`config.mk`:
```
export PLATFORM = asap7
export DESIGN_NAME = scan_decoder_flat
export DESIGN_NICKNAME = d
export VERILOG_FILES = /design/src/rtl/scan_decoder_if.sv /design/src/rtl/scan_decoder.sv /design/src/flat_wrapper.sv
export SDC_FILE = /design/constraint.sdc
export NUM_CORES = 1
export LEC_CHECK = 0
export BUFFER_PORTS_ARGS = -buffer_cell BUFx3_ASAP7_75t_R
export CAP_MARGIN = 15
export CORE_UTILIZATION = 50
export CORNER = BC
export CTS_CLUSTER_SIZE = 24
export DETAILED_ROUTE_END_ITERATION = 6
export PLACE_DENSITY = 0.75
export REMOVE_ABC_BUFFERS = 1
export SLEW_MARGIN = 10
export SYNTH_ARGS = -nofsm -noshare
export SYNTH_HDL_FRONTEND = slang
export SYNTH_SLANG_ARGS = --single-unit
```
`constraint.sdc`:
```
# times in ps, capacitances in fF
create_clock -name clk -period 160 [get_ports clk]
set_input_delay 8 -clock clk [delete_from_list [all_inputs] [get_ports clk]]
set_output_delay 8 -clock clk [all_outputs]
set_load 2 [all_outputs]
```
`src/rtl/scan_decoder_if.sv`:
```
// Bus bundle for scan_decoder: control/data inputs and decoded select outputs.
//   en       global enable
//   mode     00 off, 01 direct, 10 continuous scan, 11 single sweep
//   sel      channel select for direct mode
//   data_in  one data bit per channel
//   y_n      active-low select lines, y_n[i]=0 means channel i active
//   mux_out  data of the active channel, 0 when none is active
//   cur_idx  currently selected channel index
//   busy     high while a sweep is in progress
//   done     one-cycle pulse on sweep completion
interface scan_decoder_if #(
  parameter int unsigned SEL_W = 2
);
  localparam int unsigned NCH = 2 ** SEL_W;

  logic             en;
  logic [1:0]       mode;
  logic [SEL_W-1:0] sel;
  logic [NCH-1:0]   data_in;
  logic [0:NCH-1]   y_n;
  logic             mux_out;
  logic [SEL_W-1:0] cur_idx;
  logic             busy;
  logic             done;

  modport master (
    output en, mode, sel, data_in,
    input  y_n, mux_out, cur_idx, busy, done
  );

  modport slave (
    input  en, mode, sel, data_in,
    output y_n, mux_out, cur_idx, busy, done
  );
endinterface

```
`src/rtl/scan_decoder.sv`:
```
// Registered active-low decoder with channel mux, direct / auto-scan / single-sweep.
// Ports:
//   clk    rising-edge clock
//   rst_n  asynchronous active-low reset
//   bus    scan_decoder_if.slave (en, mode, sel, data_in in; y_n, mux_out,
//          cur_idx, busy, done out)
// All outputs are registered; they reflect the inputs sampled at the previous edge.
module scan_decoder #(
  parameter int unsigned SEL_W = 2,
  parameter int unsigned DWELL = 4
) (
  input logic           clk,
  input logic           rst_n,
  scan_decoder_if.slave bus
);

  localparam int unsigned      NCH      = 2 ** SEL_W;
  localparam int unsigned      CNT_W    = (DWELL > 1) ? $clog2(DWELL) : 1;
  localparam logic [CNT_W-1:0] CNT_LAST = CNT_W'(DWELL - 1);
  localparam logic [SEL_W-1:0] IDX_LAST = SEL_W'(NCH - 1);

  typedef enum logic [2:0] {
    ST_IDLE,
    ST_DIRECT,
    ST_SCAN,
    ST_SWEEP,
    ST_DONE
  } state_t;

  state_t           state_q, state_d;
  logic [CNT_W-1:0] cnt_q, cnt_d;
  logic [SEL_W-1:0] idx_q, idx_d;
  logic [0:NCH-1]   y_n_q, y_n_d;
  logic             mux_q, mux_d;
  logic             busy_q, busy_d;
  logic             done_q, done_d;
  logic             act_d;

  // Dwell stepping shared by scan and sweep: advance channel after the last dwell cycle.
  logic             dwell_end;
  logic [CNT_W-1:0] cnt_step;
  logic [SEL_W-1:0] idx_step;

  assign dwell_end = (cnt_q == CNT_LAST);
  assign cnt_step  = dwell_end ? '0 : cnt_q + CNT_W'(1);
  assign idx_step  = dwell_end ? idx_q + SEL_W'(1) : idx_q;

  // State and output registers.
  always_ff @(posedge clk or negedge rst_n) begin
    if (!rst_n) begin
      state_q <= ST_IDLE;
      cnt_q   <= '0;
      idx_q   <= '0;
      y_n_q   <= '1;
      mux_q   <= 1'b0;
      busy_q  <= 1'b0;
      done_q  <= 1'b0;
    end else begin
      state_q <= state_d;
      cnt_q   <= cnt_d;
      idx_q   <= idx_d;
      y_n_q   <= y_n_d;
      mux_q   <= mux_d;
      busy_q  <= busy_d;
      done_q  <= done_d;
    end
  end

  // Next-state and next-output logic.
  always_comb begin
    state_d = state_q;
    cnt_d   = cnt_q;
    idx_d   = idx_q;
    act_d   = 1'b0;
    busy_d  = 1'b0;
    done_d  = 1'b0;
    y_n_d   = '1;
    mux_d   = 1'b0;

    case (bus.mode)
      2'b00: begin
        state_d = ST_IDLE;
      end
      2'b01: begin
        state_d = ST_DIRECT;
        if (bus.en) begin
          idx_d = bus.sel;
          act_d = 1'b1;
        end
      end
      2'b10: begin
        state_d = ST_SCAN;
        if (state_q != ST_SCAN) begin
          // Entry edge shows channel 0 as its first dwell cycle.
          idx_d = '0;
          cnt_d = '0;
          act_d = bus.en;
        end else if (bus.en) begin
          idx_d = idx_step;
          cnt_d = cnt_step;
          act_d = 1'b1;
        end
      end
      default: begin
        if (state_q == ST_DONE) begin
          // Parked until mode leaves 11.
          state_d = ST_DONE;
          idx_d   = '0;
          cnt_d   = '0;
        end else if (state_q != ST_SWEEP) begin
          state_d = ST_SWEEP;
          idx_d   = '0;
          cnt_d   = '0;
          busy_d  = 1'b1;
          act_d   = bus.en;
        end else if (!bus.en) begin
          state_d = ST_SWEEP;
          busy_d  = 1'b1;
        end else if (dwell_end && (idx_q == IDX_LAST)) begin
          state_d = ST_DONE;
          idx_d   = '0;
          cnt_d   = '0;
          done_d  = 1'b1;
        end else begin
          state_d = ST_SWEEP;
          idx_d   = idx_step;
          cnt_d   = cnt_step;
          busy_d  = 1'b1;
          act_d   = 1'b1;
        end
      end
    endcase

    for (int unsigned i = 0; i < NCH; i++) begin
      y_n_d[i] = !(act_d && (idx_d == SEL_W'(i)));
    end
    mux_d = act_d & bus.data_in[idx_d];
  end

  assign bus.y_n     = y_n_q;
  assign bus.mux_out = mux_q;
  assign bus.cur_idx = idx_q;
  assign bus.busy    = busy_q;
  assign bus.done    = done_q;

endmodule

```
`src/flat_wrapper.sv`:
```
// flat-port wrapper written by rule: the top's interface ports become plain ports
module scan_decoder_flat 
#(
  parameter int unsigned SEL_W = 2,
  parameter int unsigned DWELL = 4
)
  (clk, rst_n, bus_en, bus_mode, bus_sel, bus_data_in, bus_y_n, bus_mux_out, bus_cur_idx, bus_busy, bus_done);
  scan_decoder_if #(.SEL_W(SEL_W)) bus_i ();
  input logic clk;
  input logic rst_n;
  input wire logic [$bits(bus_i.en)-1:0] bus_en;
  input wire logic [$bits(bus_i.mode)-1:0] bus_mode;
  input wire logic [$bits(bus_i.sel)-1:0] bus_sel;
  input wire logic [$bits(bus_i.data_in)-1:0] bus_data_in;
  output wire logic [$bits(bus_i.y_n)-1:0] bus_y_n;
  output wire logic [$bits(bus_i.mux_out)-1:0] bus_mux_out;
  output wire logic [$bits(bus_i.cur_idx)-1:0] bus_cur_idx;
  output wire logic [$bits(bus_i.busy)-1:0] bus_busy;
  output wire logic [$bits(bus_i.done)-1:0] bus_done;
  assign bus_i.en = bus_en;
  assign bus_i.mode = bus_mode;
  assign bus_i.sel = bus_sel;
  assign bus_i.data_in = bus_data_in;
  assign bus_y_n = bus_i.y_n;
  assign bus_mux_out = bus_i.mux_out;
  assign bus_cur_idx = bus_i.cur_idx;
  assign bus_busy = bus_i.busy;
  assign bus_done = bus_i.done;
  scan_decoder #(.SEL_W(SEL_W), .DWELL(DWELL)) u_core (.clk(clk), .rst_n(rst_n), .bus(bus_i));
endmodule
```
`asap7_excerpts/config.mk`:
```
# Excerpt of asap7/config.mk
# The design's config.mk overrides what is set with ?=.
export DONT_USE_CELLS          = *x1p*_ASAP7* *xp*_ASAP7*
export DONT_USE_CELLS          += SDF* ICG*
export PLACE_DENSITY ?= 0.60
export MIN_ROUTING_LAYER       ?= M2
export MIN_CLK_ROUTING_LAYER   ?= M4
export MAX_ROUTING_LAYER       ?= M7
```
`asap7_excerpts/tech.lef`:
```
# Excerpt of asap7/lef/asap7_tech_1x_201209.lef
LAYER M2
  TYPE ROUTING ;
  DIRECTION HORIZONTAL ;
  WIDTH 0.018 ;
  PITCH 0.045 0.036 ;
END M2
LAYER M3
  TYPE ROUTING ;
  DIRECTION VERTICAL ;
  PITCH 0.036 ;
  WIDTH 0.018 ;
END M3
LAYER M4
  TYPE ROUTING ;
  DIRECTION HORIZONTAL ;
  PITCH 0.048 ;
  WIDTH 0.024 ;
END M4
LAYER M5
  TYPE ROUTING ;
  DIRECTION VERTICAL ;
  PITCH 0.048 ;
  WIDTH 0.024 ;
END M5
LAYER M6
  TYPE ROUTING ;
  DIRECTION HORIZONTAL ;
  PITCH 0.064 ;
  WIDTH 0.032 ;
END M6
LAYER M7
  TYPE ROUTING ;
  DIRECTION VERTICAL ;
  PITCH 0.064 ;
  WIDTH 0.032 ;
  TYPE ROUTING ;
  DIRECTION VERTICAL ;
END M7
# Excerpt of asap7/lef/asap7sc7p5t_28_R_1x_220121a.lef
SITE asap7sc7p5t
  CLASS CORE ;
  SIZE 0.054 BY 0.270 ;
END asap7sc7p5t
```
`asap7_excerpts/setRC.tcl`:
```
# Excerpt of asap7/setRC.tcl
# kohm/um and fF/um, for estimates until the routed wires are extracted.
set_layer_rc -layer M2 -resistance 4.62311E-02 -capacitance 1.84542E-01
set_layer_rc -layer M3 -resistance 3.63251E-02 -capacitance 1.53955E-01
set_layer_rc -layer M4 -resistance 2.03083E-02 -capacitance 1.89434E-01
set_layer_rc -layer M5 -resistance 1.93005E-02 -capacitance 1.71593E-01
set_layer_rc -layer M6 -resistance 1.18619E-02 -capacitance 1.76146E-01
set_layer_rc -layer M7 -resistance 1.25311E-02 -capacitance 1.47030E-01
set_wire_rc -signal -resistance 3.23151E-02 -capacitance 1.73323E-01
set_wire_rc -clock -resistance 5.13971E-02 -capacitance 1.44549E-01
```
`asap7_excerpts/cells.lib`:
```
/* Excerpt of the cell library that the flow read, with its values unchanged. It holds, for a
   selection of cell families, the type with the most total area after synthesis of run 1. It also
   covers part of the worst setup path after synthesis of run 1. Some of that path's arcs have their
   delay table, with only the index points near the path's slews and loads. Of an arc's conditions,
   only those that set its delay on the path are kept. All files have the units and conditions of
   the first. Everything else is left out. */
/* asap7/lib/NLDM/asap7sc7p5t_INVBUF_RVT_FF_nldm_220122.lib.gz */
library (asap7sc7p5t_INVBUF_RVT_FF_nldm_211120) {
  delay_model : table_lookup;
  capacitive_load_unit (1,ff);
  leakage_power_unit : "1pW";
  time_unit : "1ps";
  voltage_unit : "1V";
  nom_temperature : 0;
  nom_voltage : 0.77;
  operating_conditions (PVT_0P77V_0C) {
    process : 1;
    temperature : 0;
    voltage : 0.77;
  }
  lu_table_template (delay_template_7x7_x1) {
    variable_1 : input_net_transition;
    variable_2 : total_output_net_capacitance;
  }
  cell (BUFx6f_ASAP7_75t_R) {
    area : 0.1458;
    pin (Y) {
      direction : output;
      function : "A";
      timing () {
        related_pin : "A";
        timing_sense : positive_unate;
        timing_type : combinational;
        cell_fall (delay_template_7x7_x1) {
          index_1 ("10, 20");
          index_2 ("5.76, 11.52");
          values ( \
            "14.9841, 17.745", \
            "18.0847, 20.795" \
          );
        }
      }
    }
    pin (A) {
      direction : input;
      capacitance : 1.33316;
      rise_capacitance : 1.33316;
      fall_capacitance : 1.32962;
    }
  }
  cell (INVx1_ASAP7_75t_R) {
    area : 0.04374;
    leakage_power () {
      value : 32.6162;
    }
    pin (Y) {
      direction : output;
      function : "!A";
    }
    pin (A) {
      direction : input;
      capacitance : 0.683716;
      rise_capacitance : 0.683678;
      fall_capacitance : 0.683716;
    }
  }
  cell (INVx3_ASAP7_75t_R) {
    area : 0.0729;
    pin (Y) {
      direction : output;
      function : "!A";
      timing () {
        related_pin : "A";
        timing_sense : negative_unate;
        timing_type : combinational;
        cell_rise (delay_template_7x7_x1) {
          index_1 ("5, 10, 20");
          index_2 ("1.44, 2.88, 5.76");
          values ( \
            "4.33433, 5.65107, 8.23892", \
            "5.52383, 7.24391, 9.95335", \
            "7.22276, 9.47072, 13.0249" \
          );
        }
      }
    }
    pin (A) {
      direction : input;
      capacitance : 1.95945;
      rise_capacitance : 1.95867;
      fall_capacitance : 1.95945;
    }
  }
}
/* asap7/lib/NLDM/asap7sc7p5t_OA_RVT_FF_nldm_211120.lib.gz */
library (asap7sc7p5t_OA_RVT_FF_nldm_211120) {
  cell (OA211x2_ASAP7_75t_R) {
    area : 0.11664;
    leakage_power () {
      value : 109.87;
    }
    pin (Y) {
      direction : output;
      function : "(A1 * B * C) + (A2 * B * C)";
    }
    pin (A1) {
      direction : input;
      capacitance : 0.541166;
      rise_capacitance : 0.536639;
      fall_capacitance : 0.541166;
    }
    pin (A2) {
      direction : input;
      capacitance : 0.570419;
      rise_capacitance : 0.570067;
      fall_capacitance : 0.570419;
    }
    pin (B) {
      direction : input;
      capacitance : 0.437017;
      rise_capacitance : 0.437017;
      fall_capacitance : 0.430291;
    }
    pin (C) {
      direction : input;
      capacitance : 0.447261;
      rise_capacitance : 0.447261;
      fall_capacitance : 0.439142;
    }
  }
}
/* asap7/lib/NLDM/asap7sc7p5t_SIMPLE_RVT_FF_nldm_211120.lib.gz */
library (asap7sc7p5t_SIMPLE_RVT_FF_nldm_250407) {
  lu_table_template (delay_template_7x7) {
    variable_1 : input_net_transition;
    variable_2 : total_output_net_capacitance;
  }
  cell (AND2x4_ASAP7_75t_R) {
    area : 0.1458;
    pin (Y) {
      direction : output;
      function : "(A * B)";
      timing () {
        related_pin : "B";
        timing_sense : positive_unate;
        timing_type : combinational;
        cell_fall (delay_template_7x7) {
          index_1 ("5, 10, 20, 40");
          index_2 ("2.88, 5.76, 11.52");
          values ( \
            "13.4097, 15.6306, 19.4285", \
            "15.0591, 17.2763, 21.0805", \
            "18.1853, 20.4022, 24.2237", \
            "22.8465, 25.1844, 29.1194" \
          );
        }
      }
    }
    pin (A) {
      direction : input;
      capacitance : 1.12829;
      rise_capacitance : 1.12829;
      fall_capacitance : 1.10568;
    }
    pin (B) {
      direction : input;
      capacitance : 1.0873;
      rise_capacitance : 1.08537;
      fall_capacitance : 1.0873;
    }
  }
  cell (AND4x1_ASAP7_75t_R) {
    area : 0.10206;
    cell_leakage_power : 60.849;
    leakage_power () {
      value : 60.849;
    }
    pin (Y) {
      direction : output;
      function : "(A * B * C * D)";
    }
    pin (A) {
      direction : input;
      capacitance : 0.65759;
      rise_capacitance : 0.656388;
      fall_capacitance : 0.65759;
    }
    pin (B) {
      direction : input;
      capacitance : 0.613859;
      rise_capacitance : 0.613859;
      fall_capacitance : 0.603316;
    }
    pin (C) {
      direction : input;
      capacitance : 0.612111;
      rise_capacitance : 0.612111;
      fall_capacitance : 0.600632;
    }
    pin (D) {
      direction : input;
      capacitance : 0.630056;
      rise_capacitance : 0.630056;
      fall_capacitance : 0.617848;
    }
  }
  cell (OR4x1_ASAP7_75t_R) {
    area : 0.10206;
    pin (Y) {
      direction : output;
      function : "(A) + (B) + (C) + (D)";
      timing () {
        related_pin : "D";
        timing_sense : positive_unate;
        timing_type : combinational;
        cell_fall (delay_template_7x7) {
          index_1 ("5, 10");
          index_2 ("1.44, 2.88");
          values ( \
            "28.3551, 33.0621", \
            "29.148, 33.85" \
          );
        }
      }
    }
    pin (A) {
      direction : input;
      capacitance : 0.65693;
      rise_capacitance : 0.65693;
      fall_capacitance : 0.65538;
    }
    pin (B) {
      direction : input;
      capacitance : 0.613645;
      rise_capacitance : 0.602144;
      fall_capacitance : 0.613645;
    }
    pin (C) {
      direction : input;
      capacitance : 0.612334;
      rise_capacitance : 0.599666;
      fall_capacitance : 0.612334;
    }
    pin (D) {
      direction : input;
      capacitance : 0.630443;
      rise_capacitance : 0.61667;
      fall_capacitance : 0.630443;
    }
  }
  cell (XNOR2x1_ASAP7_75t_R) {
    area : 0.17496;
    pin (Y) {
      direction : output;
      function : "(A * B) + (!A * !B)";
      timing () {
        related_pin : "A";
        timing_sense : positive_unate;
        timing_type : combinational;
        when : "B";
        cell_fall (delay_template_7x7) {
          index_1 ("5, 10");
          index_2 ("0.72, 1.44, 2.88");
          values ( \
            "13.1358, 14.6932, 17.6057", \
            "14.6472, 16.2286, 19.1849" \
          );
        }
      }
    }
    pin (A) {
      direction : input;
      capacitance : 1.68122;
      rise_capacitance : 1.63658;
      fall_capacitance : 1.68122;
    }
    pin (B) {
      direction : input;
      capacitance : 1.69924;
      rise_capacitance : 1.68495;
      fall_capacitance : 1.69924;
    }
  }
}
/* asap7/lib/NLDM/asap7sc7p5t_SEQ_RVT_FF_nldm_220123.lib */
library (asap7sc7p5t_SEQ_RVT_FF_nldm_220123) {
  lu_table_template (delay_template_7x7) {
    variable_1 : input_net_transition;
    variable_2 : total_output_net_capacitance;
  }
  cell (DFFASRHQNx1_ASAP7_75t_R) {
    area : 0.37908;
    leakage_power () {
      value : 190.671;
    }
    pin (QN) {
      direction : output;
      function : "IQN";
      timing () {
        related_pin : "CLK";
        timing_sense : non_unate;
        timing_type : rising_edge;
        cell_fall (delay_template_7x7) {
          index_1 ("5, 10");
          index_2 ("0.72, 1.44");
          values ( \
            "36.5224, 40.4407", \
            "38.0546, 41.9779" \
          );
        }
      }
    }
    pin (CLK) {
      direction : input;
      capacitance : 0.503152;
      rise_capacitance : 0.503152;
      fall_capacitance : 0.502958;
    }
    pin (D) {
      direction : input;
      capacitance : 0.623429;
      rise_capacitance : 0.623429;
      fall_capacitance : 0.620511;
    }
    pin (RESETN) {
      direction : input;
      capacitance : 0.802909;
      rise_capacitance : 0.802909;
      fall_capacitance : 0.800303;
    }
    pin (SETN) {
      direction : input;
      capacitance : 1.16446;
      rise_capacitance : 1.16211;
      fall_capacitance : 1.16446;
    }
    ff (IQN,IQNN) {
      clear : "!SETN";
      clocked_on : "CLK";
      next_state : "!D";
      preset : "!RESETN";
    }
  }
}
```
* The excerpt's cells in the synthesized netlist of run 1 *
instances and area
  cell type                      count  area of all instances (µm²)
  DFFASRHQNx1                    14     5.307
  AND4x1                         8      0.816
  INVx1                          16     0.700
  OA211x2                        6      0.700
  OR4x1                          4      0.408
  BUFx6f                         2      0.292
  XNOR2x1                        1      0.175
  AND2x4                         1      0.146
  INVx3                          1      0.073
  types not in the excerpt (21)  50     5.322
  total                          103    13.938

* Slew, load and delay along the worst setup path after synthesis of run 1 *
No wires, ideal clock.

launch
  kind = register to register
  launch clock arrival = 0.0 ps

arcs
  cell type    arc        transitions   slew at the input (ps)  output load (fF)  arc delay (ps)
  DFFASRHQNx1  CLK -> QN  rise -> fall  0.0                     1.33              38.3
  BUFx6f       A -> Y     fall -> fall  18.3                    7.02              18.2
  XNOR2x1      A -> Y     fall -> fall  9.6                     0.63              14.3
  OR4x1        D -> Y     fall -> fall  8.6                     2.47              32.3
  OR3x2        A -> Y     fall -> fall  19.0                    2.62              28.9
  AND2x4       B -> Y     fall -> fall  13.2                    3.19              16.3
  INVx3        A -> Y     fall -> rise  7.7                     1.83              5.4
  OR3x2        B -> Y     rise -> rise  6.2                     0.62              11.1

at the end point
  arrival = 164.8 ps
  data required time = 145.4 ps
  path slack = -19.4 ps

==> results of run 1 <==
-- metrics by stage --
stage	power [mW]	hold WS [ps]	utilization, %	worst slack [ps]	cells
after floorplan	0.172	-17.8	-	-29.1	112
after global placement	0.212	12.6	68.3	-19.3	187
after CTS	0.314	0.0433	71.0	-20.6	195
after detailed placement	0.213	12.5	68.3	-21.9	187
final	0.312	0.874	71.5	-21.0	195
after global routing	0.323	0.367	71.5	-24.6	195
-- routing by layer --
layer  vias to the layer above  wire length (um)  global-route usage (%)
M1                         451                 -                       -
M2                         606                97                    14.6
M3                          66               139                    14.6
M4                          14                21                    2.27
M5                           0                10                    1.91
M6                           0                 0                       0
M7                           -                 0                       0
-- cell families (layout without fill, tap and decap cells) --
kind of cell	after synthesis	after routing	share of synthesized area (%)
flip-flops	14	14	38.1
other	1	14	0.314
XOR/XNOR	4	4	4.71
buffers and inverters	22	63	9.52
AND/OR/NAND/NOR	38	38	25.8
AO/OA/AOI/OAI	24	24	21.5
-- cells in the mapped netlist (2+ instances only) --
library cell and number:
AND2x2_ASAP7_75t_R 2, AND3x1_ASAP7_75t_R 5, AND4x1_ASAP7_75t_R 8, AO21x1_ASAP7_75t_R 6
BUFx6f_ASAP7_75t_R 2, DFFASRHQNx1_ASAP7_75t_R 14, INVx1_ASAP7_75t_R 16, NAND2x1_ASAP7_75t_R 5
NOR2x1_ASAP7_75t_R 3, OA211x2_ASAP7_75t_R 6, OA21x2_ASAP7_75t_R 4, OA31x2_ASAP7_75t_R 2
OAI21x1_ASAP7_75t_R 2, OR3x1_ASAP7_75t_R 6, OR3x2_ASAP7_75t_R 3, OR4x1_ASAP7_75t_R 4
XOR2x2_ASAP7_75t_R 2
-- area by class of cell --
cell class	count	area (um2)
multi-input cells	66	7.32
inverters	18	0.846
flip-flops and latches	14	5.31
clock buffers	4	0.394
well taps	38	1.11
fillers	147	7.67
repair buffers	41	3.62
tie cells	14	0.612
-- flip-flops by register name, indices dropped and copies added (netlist names) --
name,count
u_core.bus.y_n,4
u_core.state_q,3
u_core.bus.cur_idx,2
u_core.cnt_q,2
u_core.bus.busy,1
u_core.bus.done,1
u_core.bus.mux_out,1
-- critical path, cell delays in order, from the launching register on --
cell                     delay, ps
DFFASRHQNx1_ASAP7_75t_R         52
BUFx3_ASAP7_75t_R               22
XOR2x2_ASAP7_75t_R              24
AND4x1_ASAP7_75t_R              23
AND4x1_ASAP7_75t_R              22
OR4x1_ASAP7_75t_R               11
AO22x2_ASAP7_75t_R              16
-- cell usage in the layout (no fill, tap or decap), types with 2 or more instances in the layout --
cell type                instances
OAI21x1_ASAP7_75t_R              2
NAND2x1_ASAP7_75t_R              5
INVx1_ASAP7_75t_R               15
BUFx2_ASAP7_75t_R                5
OA31x2_ASAP7_75t_R               2
BUFx3_ASAP7_75t_R               38
AO21x1_ASAP7_75t_R               6
DFFASRHQNx1_ASAP7_75t_R         14
INVx2_ASAP7_75t_R                2
OA211x2_ASAP7_75t_R              6
AND4x1_ASAP7_75t_R               8
OR3x2_ASAP7_75t_R                3
OR3x1_ASAP7_75t_R                6
AND3x1_ASAP7_75t_R               5
NOR2x1_ASAP7_75t_R               2
OA21x2_ASAP7_75t_R               4
AND2x2_ASAP7_75t_R               2
TIEHIx1_ASAP7_75t_R             14
OR4x1_ASAP7_75t_R                4
XOR2x2_ASAP7_75t_R               2
-- power by group through the flow --
stage | logic, mW | registers (mW) | clock network, mW
2_1_floorplan | 0.0576 | 0.114 | 0
3_3_place_gp | 0.100 | 0.112 | 0
3_5_place_dp | 0.101 | 0.112 | 0
4_1_cts | 0.106 | 0.109 | 0.0994
5_1_grt | 0.111 | 0.109 | 0.103
6_report | 0.106 | 0.109 | 0.0973
-- worst max path at each step --
| stage | to | cells after the start | startpoint | slack [ps] |
|---|---|---|---|---|
| final | u_core.bus.mux_out | 6 | u_core.state_q[0] | -21 |
| after global routing | u_core.bus.mux_out | 6 | u_core.state_q[0] | -25 |
| after CTS | u_core.bus.mux_out | 6 | u_core.state_q[0] | -21 |
| after detailed placement | u_core.bus.mux_out | 6 | u_core.state_q[0] | -22 |
| after global placement | u_core.bus.mux_out | 6 | u_core.state_q[0] | -19 |
| after floorplan | u_core.bus.y_n[0] | 6 | u_core.state_q[0] | -29 |
-- timing repair --
action | in CTS | in global routing
pin swaps | 8 | 1
cloned | 0 | 0
endpoints found under the hold margin | 14 | 0
setup buffers | 2 | 0
endpoints found under the setup margin | 13 | 13
gates resized for setup | 1 | 2
hold buffers | 2 | 0
==> impl.org, run 1 <==
** Yosys
- Library cells used by synthesis :: 30
- Gate count of the mapped netlist :: 103
- Seq/Total Area, Yosys :: 38.1%
- Cell type with the highest aggregate area in the netlist :: DFFASRHQNx1_ASAP7_75t_R
- Post-synthesis area per instance :: 0.135 um2
- For this run, the number of Yosys warnings is 1.
- In this run the cell area of the synthesized design comes to 13.9 um2.
- Counting flops with an async set or reset pin after synthesis yields a share of 100%.
- Top cells by area, synth :: DFFASRHQNx1_ASAP7_75t_R (38%), AND4x1_ASAP7_75t_R (5.9%), INVx1_ASAP7_75t_R (5.0%)
- Synthesized flop and latch total :: 14
- Of the post-synthesis cell area, the dominant cell type holds 38.1%.
- In the synthesized netlist the dominant register cell turns out to be DFFASRHQNx1_ASAP7_75t_R.

** STA
- The number of pins exceeding their max-slew limit in the final report came to 0.
- Setup violations remaining at the end of the flow were counted as 11.
- Once routing completed, OpenROAD measured the worst setup slack at -21.0 ps.
- Fraction of the cycle the final worst path needs :: 113%
- Worst Clk Skew :: 2.14 ps
- Minimum clock period :: 181 ps
- Setup repair after global routing missed its margin :: yes
- At the pin with the least slew margin, the transition time is 50.1 ps.
- Final total negative setup slack :: -133 ps
- The number of failing hold endpoints at the final stage came to 0.
- Timing-limited maximum frequency :: 5530 MHz
- Measured against its own limit, the worst slew margin works out to 84.4%.

** Routing
- 1st-pass router iterations :: 2
- Number of vias per cell :: 5.83
- Antenna-violating nets left :: 0
- Post-Route WL :: 269 um
- In this run, the number of DRC markers left after iteration 0 of detailed routing was 21.
- Post-DR wirelength/cell :: 1.38 um
- Count of vias placed by the detailed router :: 1137
- For this run, design rule violations remaining after detail routing come to 0.

** Worst setup path
- Data on the critical path arrives at its endpoint at 201 ps.
- Terminus of the critical flop-to-flop path :: u_core.bus.mux_out
- The worst setup path is of the flop to flop kind.
- WP data required :: 180 ps
- The worst register-to-register path has a setup slack of -21 ps.
- Highest net fanout along the worst path :: 4
- The worst setup path is launched from a flop.
- Source of the worst register-to-register timing path :: u_core.state_q[0]
- For the worst flop-to-flop path, the logic depth is 6.
- CP Capture Type :: flop

** CTS
- Number of CTS-inserted buffers :: 3
- Clock Pin Slew Worst Setup and Hold Paths :: 20 ps
- The tree is rooted in a BUFx2_ASAP7_75t_R.
- In this run the number of H-tree levels came out at 1.
- For this design, the sink count on the clock tree is 14.
- TritonCTS clock tree :: done
- The longest clock path from root to sink contains 2 buffers.
- The later pin in the worst-skew pair is clocked with a latency of 31 ps.

** Power
- Per report_power, the clock group accounts for 31.1% of the total.
- In this run the static leakage power is 11.4 nW.
- Internal power comes to 0.213 mW.
- Summed over all nets, the switching power comes to 0.0990 mW.
- Power density over cell area :: 16300 nW/um2
- Net switching is 31.7% of the power.
- Seq pwr share :: 34.8%
- Share of power burned in combinational logic :: 34.1%
- The worst-case IR drop observed on VDD is 9.47 mV.

** Placed design
- Weighted congestion at the end of routability-driven global placement :: 0.485
- Summing all placed instances gives a cell area of 18.4 um2.
- Quantity of I/O buffers inserted on ports :: 19
- Detailed placement ended at an HPWL of 217 um.

** Final layout
- NumNets Final :: 169
- After routing the design area is 19.2 um2.
- In the final layout, the share of cells above drive strength 1 is 46.5%.
- Relative to the synthesized area, the layout overhead comes to 37.8%.
- 0 antenna diodes ended up in the layout.

** Global routing
- The number of global-route vias before repair was 1139.
- Global routing finished with a remaining overflow of 0.
- Global routing consumed, over all layers together, 6.86% of the routing resources.
- The first global-routing pass estimated 463 um of wire.
- Entering global routing, the biggest net connects 15 pins.

** Run
- Max-cap violations in this run came to 0.

** Min path
- The startpoint identified for the worst hold timing path is bus_mode[1].
- In this run the worst hold path is classified as input pin to flop.
- Along the worst hold path, the cell count comes to 3.
- Hold Path Sink :: u_core.state_q[0]

** Run status
- The flow ran to the end, but the final reports show violations.
- Violated checks :: negative setup slack

** Floorplanning
- Die width :: 7.28 um
- The die is 7.28 um tall.
- Die Footprint :: 53.0 um2
- In this run the core area contains 19 standard-cell rows.
- Top-Level Pins :: 20
- The core region is 26.9 um2.
- Starting density of the core :: 51.9%
Note: power is estimated with default switching activity, not from simulation.
==> run 2, diff against run 1 <==
--- a/config.mk
+++ b/config.mk
@@ -7,6 +7,7 @@
 export LEC_CHECK = 0
 export BUFFER_PORTS_ARGS = -buffer_cell BUFx3_ASAP7_75t_R
 export CAP_MARGIN = 15
+export CORE_MARGIN = 3
 export CORE_UTILIZATION = 50
 export CORNER = BC
 export CTS_CLUSTER_SIZE = 24
==> run 2 against run 1 <==
- the run still ends with negative setup slack unresolved
- total power increased by 1.1%
- register-to-register slack got worse by 6 ps
- critical path depth unchanged
- highest routed layer unchanged
==> impl.org, run 2 (synthesized netlist as in run 1, its figures left out) <==
** Run status
- The run finished, with violations left.
- Violated checks :: negative setup slack

** Global routing
- The maximum number of pins on one net before global-route repair was 15 (unchanged).
- First-pass GRT wire length :: 524 um (+13%)
- The global-route congestion overflow total is 0 (unchanged).
- Number of global-route vias before repair :: 1143 (+0.35%)
- The overall track demand over capacity in global routing was 3.24% (-3.6 points).

** Worst setup path
- Highest net fanout along the worst path :: 4 (unchanged)
- Category of the worst setup path launch point :: flop
- Worst setup startpoint :: u_core.state_q[0]
- Category of the most critical setup path :: flop to flop
- Source of the worst register-to-register timing path :: u_core.state_q[0]
- Register-to-register setup slack :: -27 ps (-6 ps)
- The depth of the worst register-to-register path is 6 (unchanged).
- The endpoint arrival time on the critical path came to 208 ps (+7 ps).
- The data required time of the worst path came to 182 ps (about the same).
- STA classifies the critical path endpoint as a flop.
- The worst register-to-register path ends at u_core.bus.mux_out.

** STA
- Setup repair after global routing could not meet its margin everywhere.
- Worst Clk Skew :: 2.37 ps (+0.229 ps)
- The number of pins exceeding their max-slew limit in the final report was 0 (unchanged).
- The tightest slew margin relative to the limit is 84.2% (-0.17 points).
- Number of endpoints failing setup at the final stage :: 10 (-1)
- The final cycle utilization of the critical path came to 117% (+3.7 points).
- The number of failing hold endpoints at the final stage is 0 (unchanged).
- Timing-limited maximum frequency :: 5350 MHz (-3.1%)
- Final setup slack of the worst path :: -26.8 ps (-5.85 ps)
- Worst slew pin tran :: 50.6 ps (+0.532 ps)
- The post-route minimum period came to 187 ps (+5.85 ps).

** Final layout
- The multi-input gate area in the final layout came to 7.26 um2 (-0.80%).
- From synthesis to final layout, the design area changed by 38.6%.
- Share of cells above drive strength 1 :: 46.9% (+0.38 points)
- The final antenna diode count is 0 (unchanged).
- The library cell used most frequently in the layout, excluding fill and tap cells, is BUFx3_ASAP7_75t_R.
- NumNets Final :: 172 (+1.8%)
- Largest register FFs :: 4 (unchanged)
- Cell area after layout :: 19.3 um2 (+0.61%)
- FF+latch area :: 5.31 um2 (unchanged)
- The count of filler cells inserted in the layout came to 146 (-0.68%).
- Leading cell types in the layout, fill and taps excluded :: BUFx3_ASAP7_75t_R (39), INVx1_ASAP7_75t_R (15), DFFASRHQNx1_ASAP7_75t_R (14), TIEHIx1_ASAP7_75t_R (14), AND4x1_ASAP7_75t_R (8)

** Power
- Seq pwr share :: 34.4% (-0.4 points)
- The internal power came to 0.215 mW (+0.93%).
- Overall power of the completed layout :: 0.316 mW (+1.1%)
- The worst-case vdd ir drop is 6.73 mV (-29%).
- The switching power total was 0.100 mW (+1.4%).
- The combinational group share of total power was 34.7% (+0.6 points).
- Power density over cell area :: 16300 nW/um2 (+0.47%)
- The switching power share of the total came to 31.8% (+0.097 points).
- The clock network fraction of design power was 30.9% (-0.2 points).
- The static leakage power is 11.5 nW (+0.96%).

** Routing
- Post-Route WL :: 330 um (+23%)
- Detailed-routing wirelength on M2 :: 112 um (+15%)
- Number of vias per cell :: 5.95 (+2.0%)
- The detailed router's first-iteration violation count is 24 (+14%).
- The total length of routed M4 wires came to 34 um (+62%).
- M3 WL post-DR :: 165 um (+19%)
- The iteration count of the initial detailed-routing pass is 4 (+2).
- The number of nets still failing antenna checks after routing is 0 (unchanged).
- The average wire length per cell after detail routing is 1.68 um (+22%).
- Count of vias placed by the detailed router :: 1166 (+2.6%)
- Residual DRC count :: 0 (unchanged)

** Placed design
- DP Area :: 18.6 um2 (+1.1%)
- Quantity of I/O buffers inserted on ports :: 19 (unchanged)
- Weighted congestion at the end of routability-driven global placement :: 0.496 (+2.2%)
- Total half-perimeter wirelength after legalization and detailed placement :: 274 um (+27%)

** Floorplanning
- Starting density of the core :: 54.8% (+2.9 points)
- Top-Level Pins :: 20 (unchanged)
- The number of rows in the core area is 18 (-1).
- The total core area came to 25.5 um2 (-5.3%).
- The total die area came to 127 um2 (+140%).
- Height of the chip :: 11.3 um (+55%)
- Die width :: 11.3 um (+55%)

** CTS
- The clock sink total was 14 (unchanged).
- The count of H-tree levels built during CTS is 1 (unchanged).
- Number of CTS-inserted buffers :: 3 (unchanged)
- Post-CTS Setup Repair Bufs :: 0 (-2)
- TritonCTS clock tree :: done
- The root buffer cell chosen for the clock tree is BUFx2_ASAP7_75t_R.
- The post-CTS clock slew at the launch and capture registers of the worst setup and hold paths came to 19 ps (about the same).
- Buffer depth of the longest clock path :: 2 (unchanged)
- The clock latency of the later-clocked register in the worst-skew pair came to 32 ps (about the same).

** Min path
- Hold Path Sink :: u_core.state_q[0]
- In this run the most critical hold path is launched from bus_mode[1].
- The min-delay analysis places its worst path in the category input pin to flop.
- The number of cells on the worst hold path came to 3 (unchanged).

** Run
- Number of max-capacitance violations reported :: 0 (unchanged)
run 2: cell count changes in the layout (fill, tap and decap cells not counted), sizes merged:
cell and delta:
BUF +3
run 2: area by class of cell:
| class | count | area share [%] |
|---|---|---|
| Multi-Input combinational cell | 66 | 37.6 |
| Sequential cell | 14 | 27.5 |
| Timing Repair Buffer | 44 | 19.9 |
| Tap cell | 36 | 5.43 |
| Inverter | 18 | 4.38 |
| Tie cell | 14 | 3.17 |
| Clock buffer | 4 | 2.04 |
run 2: worst max-delay path, stage by stage (launching register included):
cell,delay [ps]
DFFASRHQNx1_ASAP7_75t_R,54
BUFx3_ASAP7_75t_R,23
XOR2x2_ASAP7_75t_R,24
AND4x1_ASAP7_75t_R,24
AND4x1_ASAP7_75t_R,22
OR4x1_ASAP7_75t_R,12
AO22x2_ASAP7_75t_R,16
run 2: what timing repair did:
| action | in CTS | in global routing |
|---|---|---|
| cloned | 0 | 0 |
| hold endpoints to repair | 16 | 2 |
| pin swaps | 8 | 5 |
| resized for setup | 1 | 1 |
| hold buffers | 3 | 1 |
| setup endpoints to repair | 12 | 12 |
run 2: power groups by stage:
| stage | clock [mW] | combinational, mW | sequential [mW] |
|---|---|---|---|
| 6_report | 0.0975 | 0.110 | 0.109 |
| 5_1_grt | 0.104 | 0.115 | 0.109 |
| 4_1_cts | 0.0997 | 0.109 | 0.109 |
| 3_5_place_dp | 0 | 0.107 | 0.111 |
| 3_3_place_gp | 0 | 0.105 | 0.111 |
| 2_1_floorplan | 0 | 0.0576 | 0.114 |
run 2: worst max-delay path by stage:
stage	end	slack [ps]	cells past startpoint
2_1_floorplan	u_core.bus.y_n[0]	-29	6
3_3_place_gp	u_core.bus.mux_out	-22	6
3_5_place_dp	u_core.bus.mux_out	-26	6
4_1_cts	u_core.bus.mux_out	-26	6
5_1_grt	u_core.bus.mux_out	-30	6
6_report	u_core.bus.mux_out	-27	6
run 2: stage by stage:
stage	utilization (%)	cells	TNS [ps]	hold WS, ps	setup WS (ps)
3_3_place_gp	72.9	188	-78.3	12.4	-22.0
2_1_floorplan	-	112	-165	-17.8	-29.1
4_1_cts	75.4	195	-122	0.107	-26.0
5_1_grt	75.9	196	-172	0.860	-30.4
6_report	75.9	196	-127	2.20	-26.8
3_5_place_dp	72.9	188	-92.8	12.4	-26.3
run 2: routing by layer:
| metal | part of all wire [%] | global-route usage, % |
|---|---|---|
| M4 | 10 | 1.47 |
| M7 | 0 | 0 |
| M3 | 50 | 6.71 |
| M6 | 0 | 0 |
| M5 | 4.8 | 1.45 |
| M2 | 34 | 6.07 |
==> run 3, diff against run 2 <==
--- a/config.mk
+++ b/config.mk
@@ -12,8 +12,9 @@
 export CORNER = BC
 export CTS_CLUSTER_SIZE = 24
 export DETAILED_ROUTE_END_ITERATION = 6
-export PLACE_DENSITY = 0.75
+export PLACE_DENSITY = 0.74
 export REMOVE_ABC_BUFFERS = 1
+export SKIP_LAST_GASP = 1
 export SLEW_MARGIN = 10
 export SYNTH_ARGS = -nofsm -noshare
 export SYNTH_HDL_FRONTEND = slang
==> run 3 against run 2 <==
- the flow still finishes with violations (negative setup slack)
- critical path type unchanged
- total power decreased by 11%
- first-iteration DRC count decreased by 50%
- clock skew decreased by 0.17 ps
- setup slack improved by 7.0 ps
==> impl.org, run 3 (synthesized netlist as in run 1, its figures left out) <==
** STA
- The number of endpoints failing setup at the final stage was 14 (+4).
- Final Slew Violations :: 0 (unchanged)
- The final worst setup slack was -19.8 ps (+6.99 ps).
- Setup repair after global routing could not meet its margin everywhere.
- The highest achievable clock rate came to 5560 MHz (+3.9%).
- The tightest slew margin relative to the limit was 83.8% (-0.43 points).
- Worst Clk Skew :: 2.20 ps (-0.168 ps)
- Fraction of the cycle the final worst path needs :: 112% (-4.4 points)
- Minimum clock period :: 180 ps (-6.99 ps)
- Worst slew pin tran :: 52.0 ps (+1.39 ps)
- The number of failing hold endpoints at the final stage is 0 (unchanged).

** Floorplanning
- Cell Rows :: 18 (unchanged)
- The die extent in x came to 11.3 um (unchanged).
- The total core area came to 25.5 um2 (unchanged).
- Top-Level Pins :: 20 (unchanged)
- The starting density of the core was 54.8% (unchanged).
- The total die area was 127 um2 (unchanged).
- The height of the die is 11.3 um (unchanged).

** Min path
- The worst hold path belongs to the class input pin to flop.

** Routing
- Number of vias per cell :: 5.96 (+0.25%)
- Residual DRC count :: 0 (unchanged)
- The iteration count of the initial detailed-routing pass came to 2 (-2).
- Count of vias placed by the detailed router :: 1151 (-1.3%)
- Post-Route WL :: 305 um (-7.6%)
- Post-DR wirelength/cell :: 1.58 um (-6.1%)
- Starting DRC count in detailed routing :: 12 (-50%)
- Antenna-violating nets left :: 0 (unchanged)

** Worst setup path
- CP Capture Type :: flop
- WP data required :: 177 ps (-4 ps)
- Crit path DAT :: 197 ps (-11 ps)
- Category of the worst setup path launch point :: flop
- Highest net fanout along the worst path :: 4 (unchanged)
- By startpoint and endpoint, the worst setup path is classified as flop to flop.

** CTS
- Root Buffer :: BUFx2_ASAP7_75t_R
- The number of CTS-inserted buffers came to 3 (unchanged).
- Buffer depth of the longest clock path :: 2 (unchanged)
- H-tree levels :: 1 (unchanged)
- TritonCTS clock tree :: done
- Number of clock sinks :: 14 (unchanged)
- The clock latency of the later-clocked register in the worst-skew pair is 31 ps (about the same).
- The post-CTS clock slew at the launch and capture registers of the worst setup and hold paths came to 17 ps (-2 ps).

** Run status
- The checks that failed: negative setup slack.
- The run finished, with violations left.

** Run
- Number of max-capacitance violations reported :: 0 (unchanged)

** Power
- Power density over cell area :: 14800 nW/um2 (-9.4%)
- The static leakage power is 11.4 nW (-1.4%).
- IR drop worst, VDD :: 5.42 mV (-19%)

** Final layout
- Share of cells above drive strength 1 :: 45.9% (-1.0 points)
- Leading cell types in the layout, fill and taps excluded :: BUFx3_ASAP7_75t_R (38), INVx1_ASAP7_75t_R (15), DFFASRHQNx1_ASAP7_75t_R (14), TIEHIx1_ASAP7_75t_R (14), AND4x1_ASAP7_75t_R (8)
- Cell area after layout :: 19.1 um2 (-1.4%)
- The flip-flop count of the largest register, all copies and words added is 4 (unchanged).
- Commonest non-fill, non-tap cell in the layout :: BUFx3_ASAP7_75t_R
- The number of nets at the end of the flow is 170 (-1.2%).
- The final antenna diode count came to 0 (unchanged).
- Relative area change from synthesis to final layout :: 36.7%

** Placed design
- DP Area :: 18.4 um2 (-0.94%)
- Post-place setup slack :: -18.4 ps (+7.88 ps)
- Total half-perimeter wirelength after legalization and detailed placement :: 255 um (-7.1%)
- The weighted congestion at the end of routability-driven global placement came to 0.501 (+0.93%).
- The number of port buffers was 19 (unchanged).

** Global routing
- Largest net degree at the start of global routing :: 15 (unchanged)
- Total congestion overflow :: 0 (unchanged)
- The global-route wire length before repair is 499 um (-4.8%).
- Global-route usage over all layers :: 3.07% (-0.17 points)
- Number of global-route vias before repair :: 1100 (-3.8%)
==> run 3: what timing repair did <==
action	CTS	global route
pin swaps	12	9
setup endpoints to repair	12	14
resized for setup	3	1
setup buffers	2	0
gates cloned	0	0
endpoints found under the hold margin	14	0
hold buffers	2	0
==> run 3: worst paths after layout <==
kind	slack, ps	start	depth (start not counted)	to
max in group asynchronous	127	rst_n	3	u_core.bus.y_n[0]
setup reg to reg	-20	u_core.state_q[0]	6	u_core.bus.y_n[1]
min in group asynchronous	3	rst_n	3	u_core.bus.mux_out
setup / recovery	-20	u_core.state_q[0]	6	u_core.bus.y_n[1]
hold / removal	3	bus_mode[1]	3	u_core.cnt_q[1]
hold reg to reg	74	u_core.state_q[2]	3	u_core.state_q[2]
==> run 3: per-stage QoR <==
step	util [%]	hold WS (ps)	setup TNS, ps	power, mW	std cells
4_1_cts	74.6	2.21	-146	0.283	193
3_3_place_gp	72.2	12.5	-80.8	0.215	186
2_1_floorplan	-	-17.8	-165	0.172	112
3_5_place_dp	72.2	12.4	-106	0.216	186
6_report	74.9	2.65	-150	0.282	193
5_1_grt	74.9	2.42	-207	0.292	193
==> run 3: cell type report <==
cell class,instances,area [um2]
Timing Repair Buffer,42,3.76
Tie cell,14,0.612
Multi-Input combinational cell,66,7.26
Sequential cell,14,5.31
Tap cell,36,1.05
Inverter,18,0.846
Clock buffer,3,0.219
Fill cell,143,6.40
==> run 3: layer usage <==
layer / wire (um) / vias up / global-route usage, %
M1: - / 452 / -
M2: 110 / 616 / 5.85
M4: 26 / 15 / 1.60
M5: 10 / 0 / 0.901
M6: 0 / 0 / 0
M7: 0 / - / 0
M3: 157 / 68 / 6.47
==> run 3: power by group <==
| group | total, mW | switching [mW] | internal [mW] | leakage (nW) |
|---|---|---|---|---|
| logic | 0.108 | 0.0503 | 0.0581 | 9.66 |
| registers | 0.109 | 0.00533 | 0.104 | 1.58 |
| clock network | 0.0645 | 0.0391 | 0.0255 | 0.130 |
| total | 0.282 | 0.0947 | 0.187 | 11.4 |
==> run 3: worst max-delay path: stages, from the launching register on <==
cell                     delay [ps]
DFFASRHQNx1_ASAP7_75t_R          56
XNOR2x1_ASAP7_75t_R              21
OR4x1_ASAP7_75t_R                26
OR3x2_ASAP7_75t_R                28
AND2x4_ASAP7_75t_R               17
INVx3_ASAP7_75t_R                 6
OR3x2_ASAP7_75t_R                11
